$ cat src/rtl/aes_round_sequencer.sv
// Iterative sequencer for a shared combinational AES round unit: accepts one block,
// loops it through the round unit N_ROUNDS times, then offers the result.
module aes_round_sequencer #(
   parameter int N_ROUNDS = 2,
   parameter int RC_IDX_W = 6
) (
   input  logic                clk,
   input  logic                rst,
   input  logic                abort,
   input  logic                in_valid,
   output logic                in_ready,
   input  logic [127:0]        in_data,
   input  logic [RC_IDX_W-1:0] in_rc_base,
   output logic [127:0]        rnd_in,
   input  logic [127:0]        rnd_out,
   output logic [RC_IDX_W-1:0] rc_idx,
   output logic                rnd_last,
   output logic                busy,
   output logic                out_valid,
   input  logic                out_ready,
   output logic [127:0]        out_data
);

   localparam int CNT_W = 6;

   typedef enum logic [1:0] {IDLE, RUN, DONE} st_t;

   st_t                 st, st_nx;
   logic [127:0]        state_q, rnd_in_q;
   logic [RC_IDX_W-1:0] rc_base_q, rc_idx_q, rc_cur;
   logic [CNT_W-1:0]    cnt;
   logic                run, accept;

   assign run    = (st == RUN);
   assign accept = (st == IDLE) && in_valid && !abort;
   assign rc_cur = rc_base_q + RC_IDX_W'(cnt);

   // Round-unit drive is live in RUN and frozen at its last value elsewhere.
   assign rnd_in   = run ? state_q : rnd_in_q;
   assign rc_idx   = run ? rc_cur : rc_idx_q;
   assign rnd_last = run && (cnt == CNT_W'(N_ROUNDS - 1));
   assign busy     = (st != IDLE);
   assign out_data = state_q;

   always_ff @(posedge clk or posedge rst) begin
      if (rst) st <= IDLE;
      else     st <= st_nx;
   end

   always_comb begin
      st_nx     = st;
      in_ready  = 1'b0;
      out_valid = 1'b0;
      case (st)
         IDLE: begin
            in_ready = !abort;
            if (accept) st_nx = RUN;
         end
         RUN: if (rnd_last) st_nx = DONE;
         DONE: begin
            out_valid = 1'b1;
            if (out_ready) st_nx = IDLE;
         end
         default: st_nx = IDLE;
      endcase
      if (abort) st_nx = IDLE;
   end

   always_ff @(posedge clk or posedge rst) begin
      if (rst) begin
         state_q   <= '0;
         rc_base_q <= '0;
         cnt       <= '0;
         rnd_in_q  <= '0;
         rc_idx_q  <= '0;
      end else if (abort) begin
         cnt <= '0;
      end else if (accept) begin
         state_q   <= in_data;
         rc_base_q <= in_rc_base;
         cnt       <= '0;
      end else if (run) begin
         state_q  <= rnd_out;
         cnt      <= cnt + 1'b1;
         rnd_in_q <= state_q;
         rc_idx_q <= rc_cur;
      end
   end

endmodule

$ cat config.mk
export PLATFORM = asap7
export DESIGN_NAME = aes_round_sequencer
export DESIGN_NICKNAME = d
export VERILOG_FILES = /design/src/rtl/aes_round_sequencer.sv
export SDC_FILE = /design/constraint.sdc
export NUM_CORES = 1
export LEC_CHECK = 0
export ABC_AREA = 0
export BUFFER_PORTS_ARGS = -buffer_cell BUFx2_ASAP7_75t_R
export CORE_AREA = 3 3 24.3 24.5
export CORNER = BC
export CTS_CLUSTER_DIAMETER = 20
export DETAILED_ROUTE_END_ITERATION = 6
export DIE_AREA = 0 0 27.3 27.5
export PLACE_DENSITY = 0.85
export SYNTH_ARGS = -nofsm -noshare
export SYNTH_HDL_FRONTEND = slang
export SYNTH_SLANG_ARGS = --single-unit
$ cat constraint.sdc
# times in ps, capacitances in fF
create_clock -name clk -period 550 [get_ports clk]
set_input_delay 55 -clock clk [delete_from_list [all_inputs] [get_ports clk]]
set_output_delay 55 -clock clk [all_outputs]
set_load 0.5 [all_outputs]
==> results list, run 1 <==
- The worst setup path is captured at a primary output.
* Clock latency on the worst-skew pair: 67 ps
* Count of unresolved DRC violations after routing: 0
- Top-level port count: 533
* CTS HTree Levels: 1
* Overall routed net length: 6680 µm
- Global Route Usage Sum: 10.1%
- The die is 27.5 µm tall.
- After detailed routing, the average wire length per cell comes to 2.75 µm.
- STA puts the critical path data required time at 495 ps.
- Clock-pin slew was measured on the worst setup and hold paths at 20 ps.
- Standard-cell row count: 78
- Entering global routing, the biggest net connects 177 pins.
- Counting flops and latches in the post-synthesis netlist gives 276.
- Cells with a size suffix above 1 make up 43.3% of the layout.
- Post-layout minimum cycle time: 410 ps
* Critical path's slowest cell: NAND2x2_ASAP7_75t_R
- At the worst endpoint, the arrival time is 355 ps.
- Mean instance size in the synthesized netlist: 0.143 µm²
* Worst path buffer plus inverter count: 3
- The final route contains 17500 vias.
- Count of distinct cell types in the synthesized netlist: 33
- In the final layout, the multi-input gates occupy 93.5 µm².
- Dividing total power by cell area gives a power density of 11400 nW/µm².
- Sequential share of the synthesized area: 48.9%
- The congestion estimate from routability-driven global placement came to 0.578.
* Detailed-router iteration count before antenna repair: 6
- For this run, the slowest stage of the critical path takes 89 ps.
- Of the available clock period, the critical path in the final layout requires 74.6%.
- Synthesis produced 1493 cells.
- Vias per cell: 7.22
* Number of buffers created by CTS: 16
* Buffers added on ports: 532
* Count of pins over their slew limit: 0
- Compared with the post-synthesis result, the final layout area differs by 27.0%.
- Across all hold checks on the routed design, the worst slack comes to -0.0172 ps.
- The clock passes through at most 3 buffers.
* Post-CTS Setup Repair Bufs: 0
- Achievable clock frequency: 2440 MHz
- Setup repair after global routing left no endpoint under its margin.
- Cell area after layout: 272 µm²
- Across all register-to-register paths, the minimum setup slack is 181 ps.
* Vias in the first global route: 15900
* Post-CTS Resized: 0
* Detail Placement HPWL: 5120 µm
- Routed length on M4: 1360 µm
- Number of synthesis warnings: 1
- The count of nets left with antenna violations once routing finished came out at 0.
- Grouping stages by cell kind, the critical path spends the most delay in simple AND/OR/NAND/NOR gates.
- Clk_skew: 6.55 ps
- Overflow after GRT: 0
* Global-route wire length before repair: 9600 µm
- The number of antenna diodes in the final layout is 0.
- The min-delay analysis places its worst path in the category in -> reg.
- Clock tree synthesis found a total of 276 sinks.
- Kind of launch point of the worst setup path: flip-flop
* Slew @ Worst Pin: 303 ps
- Headroom to the max-slew limit: 5.37%
- The count of final hold-check violations was 1.
* Maxcap violations: 0
- The critical path is of the reg -> out type.
- Die W: 27.3 µm
- Seq. cell area: 105 µm²
- For this configuration, the core starts out at a cell density of 47.7%.
- In the final design database the tool counted 2531 nets.
* Clock Tree Root: BUFx8_ASAP7_75t_R
* Violations in the final reports: negative hold slack
- DRT M2 WL: 1910 µm
- Core Region: 448 µm²
- Area of the die: 751 µm²
- Number of filler instances in the final layout: 2089
- The signal on the critical path passes through INVx1 > NAND2x2 > BUFx3 > NAND2x1 > OA21x2 > BUFx2.
- Along the worst path, the maximum fanout reaches 58.
* TritonCTS clock tree: done
- 1st-iter DRT viols: 604
* Count of final setup violators: 0
* Post-synth design cell area: 214 µm²
- Summed over all failing endpoints, the final setup total negative slack is 0 ps.
* P_leak: 130 nW
- In this run the cell area measured after placement is 262 µm².
* Routed length on M3: 2860 µm
- Across the VDD grid, the largest voltage drop is 0.00575 V.
- The run finished, with violations left.
logic make-up (layout without fill, tap and decap cells):
kind of cell / Yosys count / count (layout) / share of synthesized area (%)
other: 1 / 276 / 0.0204
and+or+nand+nor: 482 / 482 / 19.8
xor gates and xnor gates: 12 / 12 / 0.900
buffers and inverters: 256 / 760 / 7.39
DFF: 276 / 276 / 48.9
adders and majority gates: 4 / 4 / 0.279
AOI/OAI and AO/OA: 462 / 462 / 22.7
power breakdown:
group | internal (W) | total [W] | switching (W)
clock | 0.000292 | 0.000564 | 0.000271
combinational | 0.000766 | 0.00139 | 0.000621
sequential | 0.00100 | 0.00116 | 0.000152
per-stage QoR:
stage	worst slack, ps	std cells	util (%)	total power [W]	hold slack (ps)
floorplan	236	1768	-	0.00209	47.0
global placement	195	2354	58.4	0.00253	48.0
detailed placement	196	2354	58.4	0.00255	49.0
CTS	141	2414	60.3	0.00312	0.0193
global route	124	2428	60.6	0.00322	0.142
finish	140	2428	60.6	0.00311	-0.0172
state kept, by name (all words and copies together) (netlist names):
signal / cells
out_data: 128
rnd_in_q: 128
cnt: 6
rc_base_q: 6
rc_idx_q: 6
st: 2
Yosys cell counts, drive strengths merged:
cell | count | area share, %
AND2 | 61 | 2.5
AND3 | 82 | 3.4
AND5 | 1 | 0.055
AO21 | 185 | 7.8
AO221 | 77 | 5.2
AO32 | 1 | 0.055
AOI21 | 4 | 0.22
BUF | 119 | 4.6
DFFASRHQN | 276 | 49
FA | 1 | 0.095
INV | 137 | 2.8
MAJ | 3 | 0.18
NAND2 | 143 | 5.9
NOR2 | 133 | 5.4
OA21 | 190 | 9.1
OA211 | 2 | 0.11
OA222 | 1 | 0.082
OAI21 | 2 | 0.11
OR2 | 54 | 2.2
OR3 | 6 | 0.25
OR4 | 1 | 0.048
OR5 | 1 | 0.055
TIEHI | 1 | 0.020
XNOR2 | 6 | 0.45
XOR2 | 6 | 0.45
cell usage in the layout (no fill, tap or decap), types with 54 or more instances in the layout:
cell type and instances:
AO21x1_ASAP7_75t_R 155, BUFx2_ASAP7_75t_R 580, OA21x2_ASAP7_75t_R 190, INVx1_ASAP7_75t_R 135, NAND2x1_ASAP7_75t_R 141, AO221x1_ASAP7_75t_R 77, AND3x1_ASAP7_75t_R 81, NOR2x1_ASAP7_75t_R 133
TIEHIx1_ASAP7_75t_R 276, OR2x2_ASAP7_75t_R 54, AND2x2_ASAP7_75t_R 60, DFFASRHQNx1_ASAP7_75t_R 276
metal layers:
layer,global-route usage (%),share of wire (%),vias to the layer above
M6,0,0.045,6
M1,-,-,6213
M4,7.35,20,343
M5,4.90,8.3,10
M2,19.7,29,9401
M3,18.3,43,1555
M7,0,0,-
timing repair:
action	4_1_cts	5_1_grt
hold buffers	33	13
hold endpoints to repair	30	13
setup endpoints to repair	0	0
cell type report:
| cell class | count | share of cell area [%] |
|---|---|---|
| clock buffers | 21 | 2.07 |
| multi-input cells | 960 | 34.4 |
| flip-flops and latches | 276 | 38.5 |
| clock inverters | 6 | 0.188 |
| inverters | 137 | 2.23 |
| tie cells | 276 | 4.44 |
| well taps | 156 | 1.67 |
| repair buffers | 596 | 16.4 |
worst paths after layout:
path | from | endpoint | cells past startpoint
max in group asynchronous | rst | rnd_in_q[83]$_DFFE_PP0P_ | 3
min in group asynchronous | rst | out_data[62]$_DFFE_PP0P_ | 2
min | in_data[112] | out_data[112]$_DFFE_PP0P_ | 2
max reg2reg | st[1]$_DFFE_PP0P_ | rnd_in_q[81]$_DFFE_PP0P_ | 6
max | st[0]$_DFFE_PP0P_ | rnd_in[77] | 6
min reg2reg | rc_idx_q[5]$_DFFE_PP0P_ | rc_idx_q[5]$_DFFE_PP0P_ | 2
Power figures use the tool's default switching activity.
==> inputs of run 2 (changes only) <==
==> constraint.sdc (replaced) <==
# times in ps, capacitances in fF
create_clock -name clk -period 370 [get_ports clk]
set_input_delay 37 -clock clk [delete_from_list [all_inputs] [get_ports clk]]
set_output_delay 37 -clock clk [all_outputs]
set_load 0.5 [all_outputs]
==> results list, run 2 (synthesized netlist as in run 1, its figures left out) <==
- For the finished layout, the period the worst path requires is 337 ps.
* Number of stages on the worst hold path: 3
- Detailed-router iteration count before antenna repair: 4
- In this run the worst path has a maximum fanout of 73.
* Clock Tree Root: BUFx8_ASAP7_75t_R
* GPL Wtd Cong: 0.587
* Buffers added on ports: 532
* Arrival time at the worst endpoint: 300 ps
- TritonCTS clock tree: done
- Fraction of final layout cells with drive strength greater than 1: 50.6%
- Most common cell after layout, fill and taps aside: BUFx2_ASAP7_75t_R
- Starting density of the core: 47.7%
* Detail Placement HPWL: 5200 µm
- Total Neg Setup Slack: 0 ps
* Clock Sink Count: 276
- Post-CTS Setup Repair Bufs: 0
- CTS HTree Levels: 1
- Cell area power density: 16300 nW/µm²
- Once layout is complete, the utilization of the core stands at 66.3%.
- Headroom to the max-slew limit came out at -4.16%.
- The later pin in the worst-skew pair is clocked with a latency of 67 ps.
- Count of unresolved DRC violations after routing: 0
- STA classifies the critical path startpoint as a flip-flop.
- The first global-routing pass estimated 10800 µm of wire.
- Wires add up to 7510 µm.
* Standard-cell row count: 78
- Sequential fraction of design power: 35.5%
* Violations in the final reports: max-slew violations
- Core Region: 448 µm²
- Vertical die dimension: 27.5 µm
* Hold slack final: 3.10 ps
* Layout overhead on the synthesized area: 38.8%
- Setup repair after global routing left no endpoint under its margin.
* Worst hold path type: in -> reg
- Internal power comes to 0.00322 W.
* Clk_skew: 5.43 ps
- By startpoint and endpoint, the worst setup path is classified as reg -> out.
- After clock tree synthesis, the clock-pin slew on the worst setup and hold paths is 14 ps.
- Vias per cell: 7.20
- In this run the deepest clock path goes through 3 buffers.
- Critical path capture point type: primary output
- For the worst flop-to-flop path, the logic depth is 6.
- The analysis attributes to net switching a power of 0.00163 W.
- For the worst setup path, the data required time is 333 ps.
* Part of the total power dissipated in the clock network: 18.0%
- The number of max-slew violations in the final report came to 25.
- The die covers 751 µm².
- Net switching is 33.6% of the power.
- The flow ran to the end, but the final reports show violations.
* Global Route Usage Sum: 11.4%
- Derived from the worst setup path, the maximum achievable clock frequency is 2970 MHz.
- 533 I/O pins were placed.
* 1st-iter DRT viols: 615
* P_leak: 145 nW
* Post-route setup slack: 33.0 ps
* Maxcap violations: 0
- The worst path uses 91.1% of the clock period.
- Prior to clock tree synthesis, the placed netlist has a worst setup slack of 104 ps.
* Die W: 27.3 µm
- Final hold viol count: 0
* Most used cells in the layout excluding fill and tap cells: BUFx2_ASAP7_75t_R (909), DFFASRHQNx1_ASAP7_75t_R (276), TIEHIx1_ASAP7_75t_R (276)
- Overflow after GRT: 0
- The via count of the first global-routing pass was 18200.
- Dividing the detail-routed wire length by the instance count gives 2.72 µm.
* Part of the power in combinational logic: 46.5%
* Number of filler instances in the final layout: 1838
* Number of antenna-violating nets in the routed design: 0
- In the final design database the tool counted 2867 nets.
* Count of final setup violators: 0
- Diode count: 0
- TritonCTS created 16 clock buffers.
- Across the VDD grid, the largest voltage drop is 0.00856 V.
* Vias after detailed routing: 19900
- Maximum number of pins on one net before global-route repair: 141
- For the pin with the worst max-slew slack, the measured transition is 333 ps.
[run 2: cell count changes in the layout (fill, tap and decap cells not counted), moves of 2 or more]
cell and delta:
INVx4_ASAP7_75t_R -3, BUFx2_ASAP7_75t_R +329, BUFx6f_ASAP7_75t_R +6, BUFx12_ASAP7_75t_R -2, INVx3_ASAP7_75t_R -2, BUFx8_ASAP7_75t_R +7
[run 2: cell type report]
type                    count  area, µm²  share of cell area (%)
multi-input cells         960       93.5                    31.5
well taps                 156       4.55                    1.53
clock buffers              25       6.31                    2.13
flip-flops and latches    276        105                    35.2
tie cells                 276       12.1                    4.07
repair buffers            932       69.3                    23.4
inverters                 137       6.07                    2.04
clock inverters             2      0.423                   0.142
[run 2: worst paths after layout]
path	end	from	slack [ps]
setup / recovery	rnd_in[62]	st[0]$_DFFE_PP0P_	33
hold / removal	out_data[60]$_DFFE_PP0P_	in_data[60]	3
setup reg to reg	out_data[103]$_DFFE_PP0P_	st[1]$_DFFE_PP0P_	60
hold reg to reg	rc_idx_q[5]$_DFFE_PP0P_	rc_idx_q[5]$_DFFE_PP0P_	49
max in group asynchronous	rnd_in_q[91]$_DFFE_PP0P_	rst	186
min in group asynchronous	out_data[64]$_DFFE_PP0P_	rst	5
[run 2: per-layer routing]
metal / global-route usage (%) / up-vias / wire length, µm
M7: 0 / - / 0
M6: 0 / 12 / 0
M5: 5.16 / 14 / 605
M4: 7.75 / 377 / 1510
M3: 22.3 / 2088 / 3410
M2: 21.2 / 10500 / 1990
M1: - / 6885 / -
[run 2: metrics by stage]
step / instances / power, W / instance area, µm²
2_1_floorplan: 1768 / 0.00311 / 226
3_3_place_gp: 2361 / 0.00376 / 263
3_5_place_dp: 2361 / 0.00379 / 263
4_1_cts: 2762 / 0.00483 / 297
5_1_grt: 2764 / 0.00501 / 297
6_report: 2764 / 0.00485 / 297
[run 2: critical path: stages, from the launching register on]
cell and delay (ps):
DFFASRHQNx1_ASAP7_75t_R 59, INVx1_ASAP7_75t_R 29, NAND2x2_ASAP7_75t_R 18, BUFx6f_ASAP7_75t_R 28, NAND2x1_ASAP7_75t_R 26, OA21x2_ASAP7_75t_R 21, BUFx2_ASAP7_75t_R 15
[run 2: repair_timing]
item	CTS	global route
hold endpoints to repair	139	7
resized for setup	0	0
hold buffers	374	2
setup endpoints to repair	0	0
[run 2: power by group through the flow]
stage	sequential (W)	clock [W]	combinational, W
3_3_place_gp	0.00173	0	0.00203
2_1_floorplan	0.00173	0	0.00138
4_1_cts	0.00172	0.000878	0.00223
3_5_place_dp	0.00174	0	0.00205
6_report	0.00172	0.000873	0.00225
5_1_grt	0.00174	0.000907	0.00236
